File: src/rtl/alu_cmd_queue.sv
// Command FIFO in front of an external fixed-latency ALU; issues one command at a time and
// holds each result until taken. Define ALU_CMDQ_ERRCHK_EN to flag sub underflow / divide-by-zero.
module alu_cmd_queue #(
   parameter int DEPTH   = 4,
   parameter int ALU_LAT = 1
) (
   input  logic                   clk,
   input  logic                   reset,
   input  logic                   in_valid,
   output logic                   in_ready,
   input  logic [3:0]             in_op,
   input  logic [15:0]            in_a,
   input  logic [15:0]            in_b,
   output logic [3:0]             alu_op,
   output logic [15:0]            alu_a,
   output logic [15:0]            alu_b,
   input  logic [31:0]            alu_result,
   output logic                   out_valid,
   input  logic                   out_ready,
   output logic [31:0]            out_data,
   output logic                   out_err,
   output logic [3:0]             out_op,
   output logic [$clog2(DEPTH):0] count
);
   localparam int AW = $clog2(DEPTH);
   localparam int CW = AW + 1;
   localparam int LW = $clog2(ALU_LAT + 1);
   localparam logic [3:0] OP_SUB   = 4'd1;
   localparam logic [3:0] OP_DIV   = 4'd3;
   localparam logic [3:0] OP_NOP   = 4'd13;
   localparam logic [3:0] OP_ERR   = 4'd14;
   localparam logic [3:0] OP_FLUSH = 4'd15;
`ifdef ALU_CMDQ_ERRCHK_EN
   localparam bit ERRCHK = 1'b1;
`else
   localparam bit ERRCHK = 1'b0;
`endif

   typedef enum logic [1:0] {IDLE, ISSUE, WAIT, HOLD} state_t;
   typedef struct packed {
      logic [3:0]  op;
      logic [15:0] a;
      logic [15:0] b;
   } cmd_t;

   state_t        state, next_state;
   cmd_t          mem [DEPTH];
   cmd_t          head, issue_q;
   logic [AW-1:0] wr_ptr, rd_ptr;
   logic [LW-1:0] lat_cnt;
   logic          ready_en, empty, head_flush;
   logic          push, pop, flush, capture, retire;
   logic [31:0]   res_data;
   logic          res_err;

   assign head       = mem[rd_ptr];
   assign empty      = (count == '0);
   assign head_flush = (head.op == OP_FLUSH);
   // A flush being popped this cycle clears the FIFO, so nothing may be pushed alongside it.
   assign in_ready   = ready_en && (count < CW'(DEPTH)) && !flush;
   assign push       = in_valid && in_ready;

   // NOTE: state registers use non-blocking (<=) so every flop samples pre-edge values.
   always_ff @(posedge clk or negedge reset) begin
      if (!reset) state <= IDLE;
      else        state <= next_state;
   end

   // NOTE: every output of this block gets a default first, so no path can infer a latch.
   always_comb begin
      next_state = state;
      pop        = 1'b0;
      flush      = 1'b0;
      capture    = 1'b0;
      retire     = 1'b0;
      case (state)
         IDLE: if (!empty) begin
            pop        = 1'b1;
            flush      = head_flush;
            next_state = head_flush ? IDLE : ISSUE;
         end
         ISSUE: next_state = WAIT;
         WAIT: if (issue_q.op == OP_NOP || lat_cnt <= LW'(1)) begin
            capture    = 1'b1;
            next_state = HOLD;
         end
         HOLD: if (out_ready) begin
            retire = 1'b1;
            if (!empty) begin
               pop        = 1'b1;
               flush      = head_flush;
               next_state = head_flush ? IDLE : ISSUE;
            end else begin
               next_state = IDLE;
            end
         end
         default: next_state = IDLE;
      endcase
   end

   always_comb begin
      res_data = alu_result;
      res_err  = 1'b0;
      if (issue_q.op == OP_NOP) begin
         res_data = '0;
      end else if (issue_q.op == OP_ERR) begin
         res_data = '0;
         res_err  = 1'b1;
      end else if (ERRCHK && ((issue_q.op == OP_SUB && issue_q.b > issue_q.a) ||
                              (issue_q.op == OP_DIV && issue_q.b == '0))) begin
         res_data = '0;
         res_err  = 1'b1;
      end
   end

   // NOTE: the storage array has no reset; only pointers and count define which entries are live.
   always_ff @(posedge clk) begin
      if (push) mem[wr_ptr] <= {in_op, in_a, in_b};
   end

   always_ff @(posedge clk or negedge reset) begin
      if (!reset) begin
         wr_ptr   <= '0;
         rd_ptr   <= '0;
         count    <= '0;
         ready_en <= 1'b0;
      end else begin
         ready_en <= 1'b1;
         if (flush) begin
            wr_ptr <= '0;
            rd_ptr <= '0;
            count  <= '0;
         end else begin
            if (push) wr_ptr <= wr_ptr + 1'b1;
            if (pop)  rd_ptr <= rd_ptr + 1'b1;
            if (push && !pop)      count <= count + 1'b1;
            else if (pop && !push) count <= count - 1'b1;
         end
      end
   end

   always_ff @(posedge clk or negedge reset) begin
      if (!reset) begin
         issue_q   <= '0;
         lat_cnt   <= '0;
         alu_op    <= OP_NOP;
         alu_a     <= '0;
         alu_b     <= '0;
         out_valid <= 1'b0;
         out_data  <= '0;
         out_err   <= 1'b0;
         out_op    <= '0;
      end else begin
         if (pop && !flush) issue_q <= head;
         if (state == ISSUE) begin
            alu_op  <= issue_q.op;
            alu_a   <= issue_q.a;
            alu_b   <= issue_q.b;
            lat_cnt <= LW'(ALU_LAT);
         end else if (state == WAIT) begin
            lat_cnt <= lat_cnt - 1'b1;
         end
         if (capture) begin
            out_valid <= 1'b1;
            out_data  <= res_data;
            out_err   <= res_err;
            out_op    <= issue_q.op;
         end else if (retire) begin
            out_valid <= 1'b0;
         end
      end
   end

endmodule

File: config.mk
export PLATFORM = asap7
export DESIGN_NAME = alu_cmd_queue
export DESIGN_NICKNAME = d
export VERILOG_FILES = /design/src/rtl/alu_cmd_queue.sv
export SDC_FILE = /design/constraint.sdc
export NUM_CORES = 1
export LEC_CHECK = 0
export BUFFER_PORTS_ARGS = -buffer_cell BUFx2_ASAP7_75t_R
export CAP_MARGIN = 10
export CELL_PAD_IN_SITES_DETAIL_PLACEMENT = 2
export CELL_PAD_IN_SITES_GLOBAL_PLACEMENT = 2
export CORE_ASPECT_RATIO = 1.4
export CORE_MARGIN = 1.2
export CORE_UTILIZATION = 36
export CORNER = WC
export DETAILED_ROUTE_END_ITERATION = 7
export PLACE_DENSITY = 0.84
export RECOVER_POWER = 25
export REMOVE_ABC_BUFFERS = 1
export SYNTH_ARGS = -nofsm -noshare
export SYNTH_HDL_FRONTEND = slang
export SYNTH_SLANG_ARGS = --single-unit
File: constraint.sdc
# times in ps, capacitances in fF
create_clock -name clk -period 503 [get_ports clk]
set_input_delay 75.45 -clock clk [delete_from_list [all_inputs] [get_ports clk]]
set_output_delay 75.45 -clock clk [all_outputs]
set_load 5 [all_outputs]
After elaboration in Yosys (flattened, before gate mapping) --
Memory sizes are Yosys's and may differ from the RTL's. Cells that the tools add are included.
Cells by class: equality and inequality tests 8, add/sub/neg operators 4, magnitude comparators 1, multiplexer cells 29, reductions and logical operators 16
Operators with widths (count):
- $mux W32 | 2
- $mux W1 | 15
- $eq A4 B4 Y1 const B | 3
- $mux W2 | 6
- $mux W3 | 3
- $pmux W2 S4 | 1
- $logic_and A1 B1 Y1 | 6
- $reduce_bool A2 Y1 | 3
- $add A2 B1 Y2 const B | 2
- $eq A2 B2 Y1 const B | 2
- $ne A2 B2 Y1 const B | 2
- $pmux W1 S2 | 2
- $add A3 B1 Y3 const B | 1
- $logic_not A1 Y1 | 3
- $logic_not A3 Y1 | 1
- $lt A3 B3 Y1 const B | 1
- $reduce_bool A3 Y1 | 1
- $sub A3 B1 Y3 const B | 1
- $eq A2 B1 Y1 const B | 1
- $logic_not A2 Y1 | 1
- $reduce_and A2 Y1 | 1
Storage, ports and cells: memories kept 1, input bits 72, logic and storage cells 74, RAM bits 144, register bits after elaboration 120, output and inout bits 78
Memories:
- mem | depth 4, bits a word 36, read ports 1, clocked after Yosys merged registers in 0, write ports 1, RTL line 47 | cmd_t mem [DEPTH];

Depth between registers and ports, before layout --
Gate-level depths: netlist of run 1. An unclocked memory read counts as a cell.
depth in word-level cells 13, mapped depth 9, gate-level depth less buffers 6

Least setup slack after synthesis of run 1 --
Ideal clock, no wire load.
path kind flip-flop to flip-flop, from reg count[2], to reg issue_q[35] (netlist bit), library setup time 34.1 ps, setup slack 14.5 ps, period minus slack after synthesis 488.5 ps, cell stages (with the launch flop) 9, arrival 454.4 ps, data required time 468.9 ps, path through DFFASRHQNx1 INVx1 OR2x2 NAND3x2 AO21x1 BUFx2 BUFx2 NAND2x1 OA21x2
Between the ends: word-level cells in the longest chain between the ends 6
RTL lines:
- start, declared | RTL line 23 | output logic [$clog2(DEPTH):0] count
- start signal, assigned | RTL line 136 | if (push && !pop) count <= count + 1'b1;
- start signal, assigned | RTL line 137 | else if (pop && !push) count <= count - 1'b1;
- $logic_not A3 Y1 (*) | RTL line 57 | assign empty = (count == '0);
- $mux W1 | RTL line 77, 89
- $mux W1 | RTL line 87 | HOLD: if (out_ready) begin
- $pmux W1 S2 | RTL line 76 | case (state)
- $logic_not A1 Y1 | RTL line 154 | if (pop && !flush) issue_q <= head;
- $logic_and A1 B1 Y1 (*) | RTL line 154
- end signal, assigned | RTL line 144 | issue_q <= '0;
- end signal, assigned | RTL line 154
- end, declared | RTL line 48 | cmd_t head, issue_q;
Mark *: on every way between the ends. The rest lies on a longest branch, timed or not. A chain may end at the register's enable or synchronous reset.

Worst setup path after layout of run 1 --
from reg rd_ptr[0], to out in_ready
Between the ends: word-level cells in the longest chain between the ends 7
RTL lines:
- start, declared | RTL line 49 | logic [AW-1:0] wr_ptr, rd_ptr;
- start signal, assigned | RTL line 135 | if (pop) rd_ptr <= rd_ptr + 1'b1;
- $mem_v2 Z4 W36 (*)
- $eq A4 B4 Y1 (*) | RTL line 58 | assign head_flush = (head.op == OP_FLUSH);
- $mux W1 (*) | RTL line 77, 89
- $mux W1 | RTL line 87
- $pmux W1 S2 (*) | RTL line 76
- $logic_not A1 Y1 (*) | RTL line 60 | assign in_ready = ready_en && (count < CW'(DEPTH)) && !flush;
- $logic_and A1 B1 Y1 (*) | RTL line 60
- end, declared | RTL line 10 | output logic in_ready,
Marked as above.

==> results.ini, run 1 <==
[outcome]
run_status = complete, but fails checks
violations = slew limit, setup timing

[setup_path]
startpoint = rd_ptr[0]$_DFFE_PN0P_
cp_common_cell = BUFx3
critPathBufInv = 2
critPathMaxFanout = 5
path_delay_family = simple AND/OR/NAND/NOR gates
endpoint_kind = output pin
cp_slowest_stage_delay_ps = 115
reg2reg_to = mem[2][4]$_DFFE_PP_
worstPathArrival_ps = 518
crit_chain = BUFx3 -> AND2x4 -> AO211x2 -> AO22x2 -> OR3x1 -> AND3x1 -> BUFx3
critPathKind = register to output pin
reg2regPathDepth = 13
regToRegSetupSlack_ps = -79
slowest_stage = DFFASRHQNx1
r2r-start = rd_ptr[0]$_DFFE_PN0P_
crit_required_ps = 428
crit_path_start_kind = register

[placed_design]
gp_congestion = 0.547
dpl-instance-area_um2 = 193
post-dp-hpwl_mm = 2.78
dp_cells = 1662
io_buffers = 149

[timing]
clock_skew_ps = 12.6
period_share = 1.18
final.setup.tns_ps = -10855
finalSetupViolations = 185
grt_setup_unrepaired = true
slew_viol_final = 57
fmax_mhz = 1680
layout_setup_ws_ps = -90.6
relSlewSlack = -0.300
worst-slew-pin-transition_ps = 416
hold_viol_final = 0
whs_ps = 11.1
final.min_clock_period_ps = 594

[floorplanning]
die_w_um = 20.9
start_util = 0.364
core_area_um2 = 472
placementRows = 95
ios = 150
die_h_um = 28.3
die_area_um2 = 590

[route]
route.detailed.drc = 0
drt.antenna.violating_nets = 0
drt-vias-per-instance = 6.78
drt_iter0_markers = 159
detail_route.wl_per_cell_um = 2.47
drt-pass1-iter-count = 4
routed-via-count = 12200
drt-total-wl_mm = 4.45

[logic_synthesis]
synth_ff_type = DFFHQNx1
syn_inst = 1218
synth_top_area_share = 0.265
synth_area_um2 = 172
synth.avg_cell_area_um2 = 0.141
synth_warnings = 1
synthArstFlopShare = 0.455
synth_most_common_cell = NAND2x1
yosysTopAreaCell = DFFASRHQNx1
ys_top_cells_by_count = 219 x NAND2x1, 182 x OA21x2, 160 x INVx1
yosys.cell_types.count = 34
synth-seq-cells = 264
yosysSeqAreaShare = 0.509
ys_top_cells_by_area = DFFASRHQNx1 26%, DFFHQNx1 24%, NAND2x1 11%

[global_route]
grt_pass1_wl_mm = 6.75
grt_overflow_total = 0
grt_max_degree = 87
grt_pass1_vias = 12200
grt_usage = 0.0888

[clocking]
clockBufferDepth = 3
cts_sinks = 264
cts_buffers = 16
cts-root-buf = BUFx8
clk_latency_ps = 123
cts_tree = done
path_clk_slew_ps = 26
htreeDepth = 1

[power]
powerDensity_nw_per_um2 = 12900
peakVddDrop_mv = 3.80
leakage_nw = 2340

[final_layout]
areaGrowthSynthToFinish_pct = 23.8
final_cells = 1803
design_area_um2 = 213
fillCellCount = 2927
drive_gt1_frac = 0.417
nNetsFinal = 1675
antenna_cells = 0

[hold_path]
holdCritStartpoint = alu_result[5]
hold_class = input pin to register
min_path_cells = 3
min_to = out_data[5]$_DFFE_PN0P_

[flow_run]
drv_cap = 0

==> worst min-delay path, cell delays in order <==
cell and delay (ps):
BUFx2 23, BUFx2 26, AO22x1 31
==> cells by family (layout without fill, tap and decap cells) <==
family / Yosys count / after routing / synth area share
other cells: 1 / 121 / 0.000254
flops: 264 / 264 / 0.509
simple gates: 328 / 328 / 0.169
compound gates: 381 / 382 / 0.241
buf+inv: 242 / 516 / 0.0795
xor+xnor: 2 / 2 / 0.00187
==> cell type report <==
type	count	area [um2]	share of cell area
Clock buffer	23	6.23	0.0292
Sequential cell	264	87.5	0.411
Multi-Input combinational cell	712	71.6	0.336
Inverter	161	7.10	0.0334
Clock inverter	5	0.394	0.00185
Tap cell	190	5.54	0.0260
Tie cell	121	5.29	0.0249
Timing Repair Buffer	327	29.3	0.138
==> layer usage <==
| layer | vias up | wire [um] | track usage | part of all wire |
|---|---|---|---|---|
| M1 | 4635 | - | - | - |
| M2 | 6980 | 1690 | 0.195 | 0.38 |
| M3 | 529 | 2380 | 0.203 | 0.54 |
| M4 | 74 | 282 | 0.0144 | 0.063 |
| M5 | 0 | 91 | 0.0157 | 0.020 |
| M6 | 0 | 0 | 0 | 0 |
| M7 | - | 0 | 0 | 0 |
==> sequential cells by signal (all words and copies together), names as in the netlist <==
register,flops
out_err,1
alu_op,4
issue_q,36
wr_ptr,2
mem,144
out_valid,1
state,2
out_data,32
alu_a,16
out_op,4
count,3
rd_ptr,2
ready_en,1
alu_b,16
==> metrics by stage <==
step / utilization / worst slack, ps / total power, W
after floorplan: - / -1115 / 0.00201
after global placement: 0.409 / 1.16 / 0.00227
after detailed placement: 0.409 / -10.8 / 0.00229
final: 0.451 / -90.6 / 0.00274
after CTS: 0.445 / -91.6 / 0.00272
after global routing: 0.451 / -112 / 0.00284
==> how the worst max path moves through the flow <==
stage | cells past startpoint | end | slack, ps
after floorplan | 6 | count[0]$_DFFE_PN0P_ | -1115
after global placement | 8 | mem[2][33]$_DFFE_PP_ | 1
after detailed placement | 8 | mem[2][34]$_DFFE_PP_ | -11
after CTS | 7 | in_ready | -92
after global routing | 7 | in_ready | -112
final | 7 | in_ready | -91
==> what timing repair did <==
| action | in CTS | in global routing |
|---|---|---|
| gates resized for setup | 67 | 28 |
| gates cloned | 11 | 1 |
| endpoints found under the hold margin | 146 | 4 |
| hold buffers | 68 | 2 |
| setup buffers | 18 | 13 |
| pin swaps | 21 | 19 |
| endpoints found under the setup margin | 127 | 185 |
==> layout by cell type, fill, tap and decap left out, types with 32 or more instances in the layout <==
master,n
BUFx2,257
NAND2x1,216
OA21x2,182
INVx1,158
DFFHQNx1,144
TIEHIx1,121
DFFASRHQNx1,120
AND3x1,77
AO21x2,60
AO21x1,50
BUFx6f,35
OA211x2,34
AO22x1,32
==> where the power goes <==
part           internal [W]  switching [W]  total [W]
sequential         0.000894       0.000135    0.00103
combinational      0.000658       0.000673    0.00133
clock              0.000206       0.000174   0.000381
total               0.00176       0.000982    0.00274
Note: power is estimated with default switching activity, not from simulation.
==> run 2: changes to the inputs <==
Settings changed: ABC_AREA from default to 1.
==> run 2 against run 1 <==
The flow still finishes with violations (slew limit, setup timing); clock-buffer cell count up 1; total power up 2.3%; non-clock buffer count down 49; die area up 7.2%; sequential share of layout area down 1.3 points; final cell count up 3.9%; synthesized area up 8.0%; critical path depth up 2; largest power group unchanged; highest routed layer unchanged.
==> results.ini, run 2 <==
[timing]
final.min_clock_period_ps = 555  ; was 594 ps
period_share = 1.10  ; was 1.18
layout_setup_ws_ps = -52.0  ; was -90.6 ps
clock_skew_ps = 11.7  ; was 12.6 ps
grt_setup_unrepaired = true  ; unchanged
whs_ps = 4.01  ; was 11.1 ps
hold_viol_final = 0  ; unchanged
relSlewSlack = -0.302  ; was -0.300
fmax_mhz = 1800  ; was 1680 MHz
worst-slew-pin-transition_ps = 417  ; was 416 ps
slew_viol_final = 53  ; was 57
finalSetupViolations = 146  ; was 185

[route]
route.detailed.drc = 0  ; unchanged
detail_route.wl_per_cell_um = 2.53  ; was 2.47 um
m2_length_mm = 1.82  ; was 1.69 mm
maxUsedRoutingLayer = M5  ; unchanged
drt-pass1-iter-count = 4  ; unchanged
drt_iter0_markers = 222  ; was 159
drt-total-wl_mm = 4.75  ; was 4.45 mm
wl_m4_um = 261  ; was 282 um
routed-via-count = 12900  ; was 12200
dr_wl_m3_mm = 2.58  ; was 2.38 mm
drt.antenna.violating_nets = 0  ; unchanged
drt-vias-per-instance = 6.86  ; was 6.78

[setup_path]
path_delay_family = buffers and inverters  ; was simple AND/OR/NAND/NOR gates
crit_path_start_kind = register  ; unchanged
endpoint_kind = output pin  ; unchanged
worstPathArrival_ps = 480  ; was 518 ps
cp_slowest_stage_delay_ps = 93  ; was 115 ps
critPathMaxFanout = 7  ; was 5
critPathBufInv = 4  ; was 2
crit_chain = BUFx6f -> BUFx6f -> OAI21x1 -> OAI22x1 -> NOR2x1 -> AND2x4 -> AOI21x1 -> BUFx3 -> BUFx6f  ; was BUFx3 -> AND2x4 -> AO211x2 -> AO22x2 -> OR3x1 -> AND3x1 -> BUFx3
slowest_stage = DFFASRHQNx1  ; unchanged
reg2regPathDepth = 15  ; was 13
critPathKind = register to output pin  ; unchanged
cp_common_cell = BUFx6f  ; was BUFx3
crit_cells = 9  ; was 7
crit_required_ps = 428  ; about the same

[logic_synthesis]
synth-seq-cells = 264  ; unchanged
yosysTopAreaCell = DFFASRHQNx1  ; unchanged
yosysSeqAreaShare = 0.471  ; was 0.509
ys_top_cells_by_count = 299 x OAI21x1, 276 x INVx1, 144 x DFFHQNx1  ; was 219 x NAND2x1, 182 x OA21x2, 160 x INVx1
synth_ff_type = DFFHQNx1  ; unchanged
ys_top_cells_by_area = DFFASRHQNx1 24%, DFFHQNx1 23%, OAI21x1 19%  ; was DFFASRHQNx1 26%, DFFHQNx1 24%, NAND2x1 11%
synth.avg_cell_area_um2 = 0.135  ; was 0.141 um2
synth_most_common_cell = OAI21x1  ; was NAND2x1
syn_inst = 1377  ; was 1218
synth_warnings = 1  ; unchanged
synth_area_um2 = 186  ; was 172 um2
synth_top_area_share = 0.245  ; was 0.265
synthArstFlopShare = 0.455  ; unchanged
yosys.cell_types.count = 32  ; was 34

[hold_path]
min_path_cells = 3  ; unchanged
hold_class = input pin to register  ; unchanged

[final_layout]
seq_area_um2 = 87.5  ; unchanged
drive_gt1_frac = 0.214  ; was 0.417
antenna_cells = 0  ; unchanged
multi_input_area_um2 = 74.5  ; was 71.6 um2
final_core_util = 0.434  ; was 0.451
most-common-layout-cells = 299 x OAI21x1, 273 x INVx1, 214 x BUFx2, 144 x DFFHQNx1, 121 x TIEHIx1  ; was 257 x BUFx2, 216 x NAND2x1, 182 x OA21x2, 158 x INVx1, 144 x DFFHQNx1
largest_register_ffs = 144  ; unchanged
fillCellCount = 3099  ; was 2927
largest_register = mem  ; unchanged
nNetsFinal = 1740  ; was 1675
mostFrequentLayoutCell = OAI21x1  ; was BUFx2
top_regs = mem: 144 flops, issue_q: 36 flops, out_data: 32 flops  ; unchanged
areaGrowthSynthToFinish_pct = 18.2  ; was 23.8%

[floorplanning]
core_area_um2 = 506  ; was 472 um2
die_w_um = 21.6  ; was 20.9 um
start_util = 0.367  ; was 0.364
placementRows = 98  ; was 95
ios = 150  ; unchanged
die_area_um2 = 632  ; was 590 um2
die_h_um = 29.3  ; was 28.3 um

[power]
powerDensity_nw_per_um2 = 12800  ; was 12900 nW/um2
leakage_nw = 2250  ; was 2340 nW
peakVddDrop_mv = 4.37  ; was 3.80 mV
p_total_w = 0.00280  ; was 0.00274 W

[clocking]
cts_sinks = 264  ; unchanged
clockBufferDepth = 3  ; unchanged
clk_latency_ps = 122  ; was 123 ps
cts_tree = done  ; unchanged
path_clk_slew_ps = 28  ; was 26 ps
cts_buffers = 16  ; unchanged
htreeDepth = 1  ; unchanged
cts-root-buf = BUFx8  ; unchanged

[global_route]
grt_usage = 0.0886  ; was 0.0888
grt_pass1_vias = 12900  ; was 12200
grt_pass1_wl_mm = 7.18  ; was 6.75 mm
grt_overflow_total = 0  ; unchanged
grt_max_degree = 67  ; was 87

[outcome]
run_status = complete, but fails checks  ; unchanged
violations = slew limit, setup timing  ; unchanged

[flow_run]
drv_cap = 0  ; unchanged

[placed_design]
io_buffers = 149  ; unchanged
pre_cts_slack_ps = -7.06  ; was -10.8 ps
gp_congestion = 0.533  ; was 0.547
post-dp-hpwl_mm = 3.04  ; was 2.78 mm

## run 2: changes by cell type after synthesis, sizes merged, moves of 11 or more
cell | before | now
AND3 | 77 | 1
AO21 | 110 | 79
AO22 | 34 | 0
AO32 | 3 | 64
BUF | 81 | 125
INV | 161 | 279
NAND2 | 221 | 105
NOR2 | 1 | 98
OA21 | 182 | 32
OA211 | 34 | 0
OAI21 | 1 | 299
OR3 | 11 | 0
## run 2: area by class of cell
class                   instances  share of cell area
tie cells                     121              0.0241
flip-flops and latches        264               0.398
multi-input cells             708               0.339
clock buffers                  24              0.0276
clock inverters                 4             0.00259
well taps                     196              0.0260
inverters                     279              0.0566
repair buffers                278               0.125
## run 2: what timing repair did
item                                    4_1_cts  5_1_grt
setup buffers                                15        3
cloned                                        6        3
endpoints found under the setup margin      161      175
pin swaps                                     3        1
hold endpoints to repair                     83        0
hold buffers                                 35        0
resized for setup                            71       20
## run 2: kinds of logic after synthesis
family / share of synthesized area
other cells: 0.000236
simple gates: 0.104
compound gates: 0.294
buf+inv: 0.130
flops: 0.471
xor+xnor: 0.000864
## run 2: path summary, 6_finish.rpt
check                           slack, ps                    end             startpoint
worst max-delay path                  -52               in_ready  rd_ptr[0]$_DFFE_PN0P_
worst min-delay path                    4   mem[2][17]$_DFFE_PP_                in_a[1]
worst max register to register        -47    mem[2][4]$_DFFE_PP_  rd_ptr[0]$_DFFE_PN0P_
worst min register to register         88    out_err$_DFFE_PN0P_    out_err$_DFFE_PN0P_
max in group asynchronous             171  wr_ptr[0]$_DFFE_PN0P_                  reset
min in group asynchronous              61   alu_b[8]$_DFFE_PN0P_                  reset
## run 2: through the flow
stage | instances | area, um2 | TNS (ps)
6_report | 1874 | 220 | -4505
5_1_grt | 1874 | 220 | -7205
4_1_cts | 1866 | 218 | -4313
3_5_place_dp | 1782 | 203 | -138
3_3_place_gp | 1782 | 203 | 0
2_1_floorplan | 1372 | 179 | -187085
## run 2: where the power goes
group	switching (W)	internal, W
combinational	0.000860	0.000572
sequential	0.000135	0.000866
clock	0.000173	0.000197
total	0.00117	0.00164
## run 2: layer usage
metal,global-route usage,vias up
M1,-,4826
M2,0.196,7497
M3,0.202,465
M4,0.0120,63
M5,0.0152,0
M6,0,0
M7,0,-
## run 2: tightest hold or removal path, delay by kind of cell
kind	cells	cell delay [ps]
compound gates	1	19
buf+inv	2	55
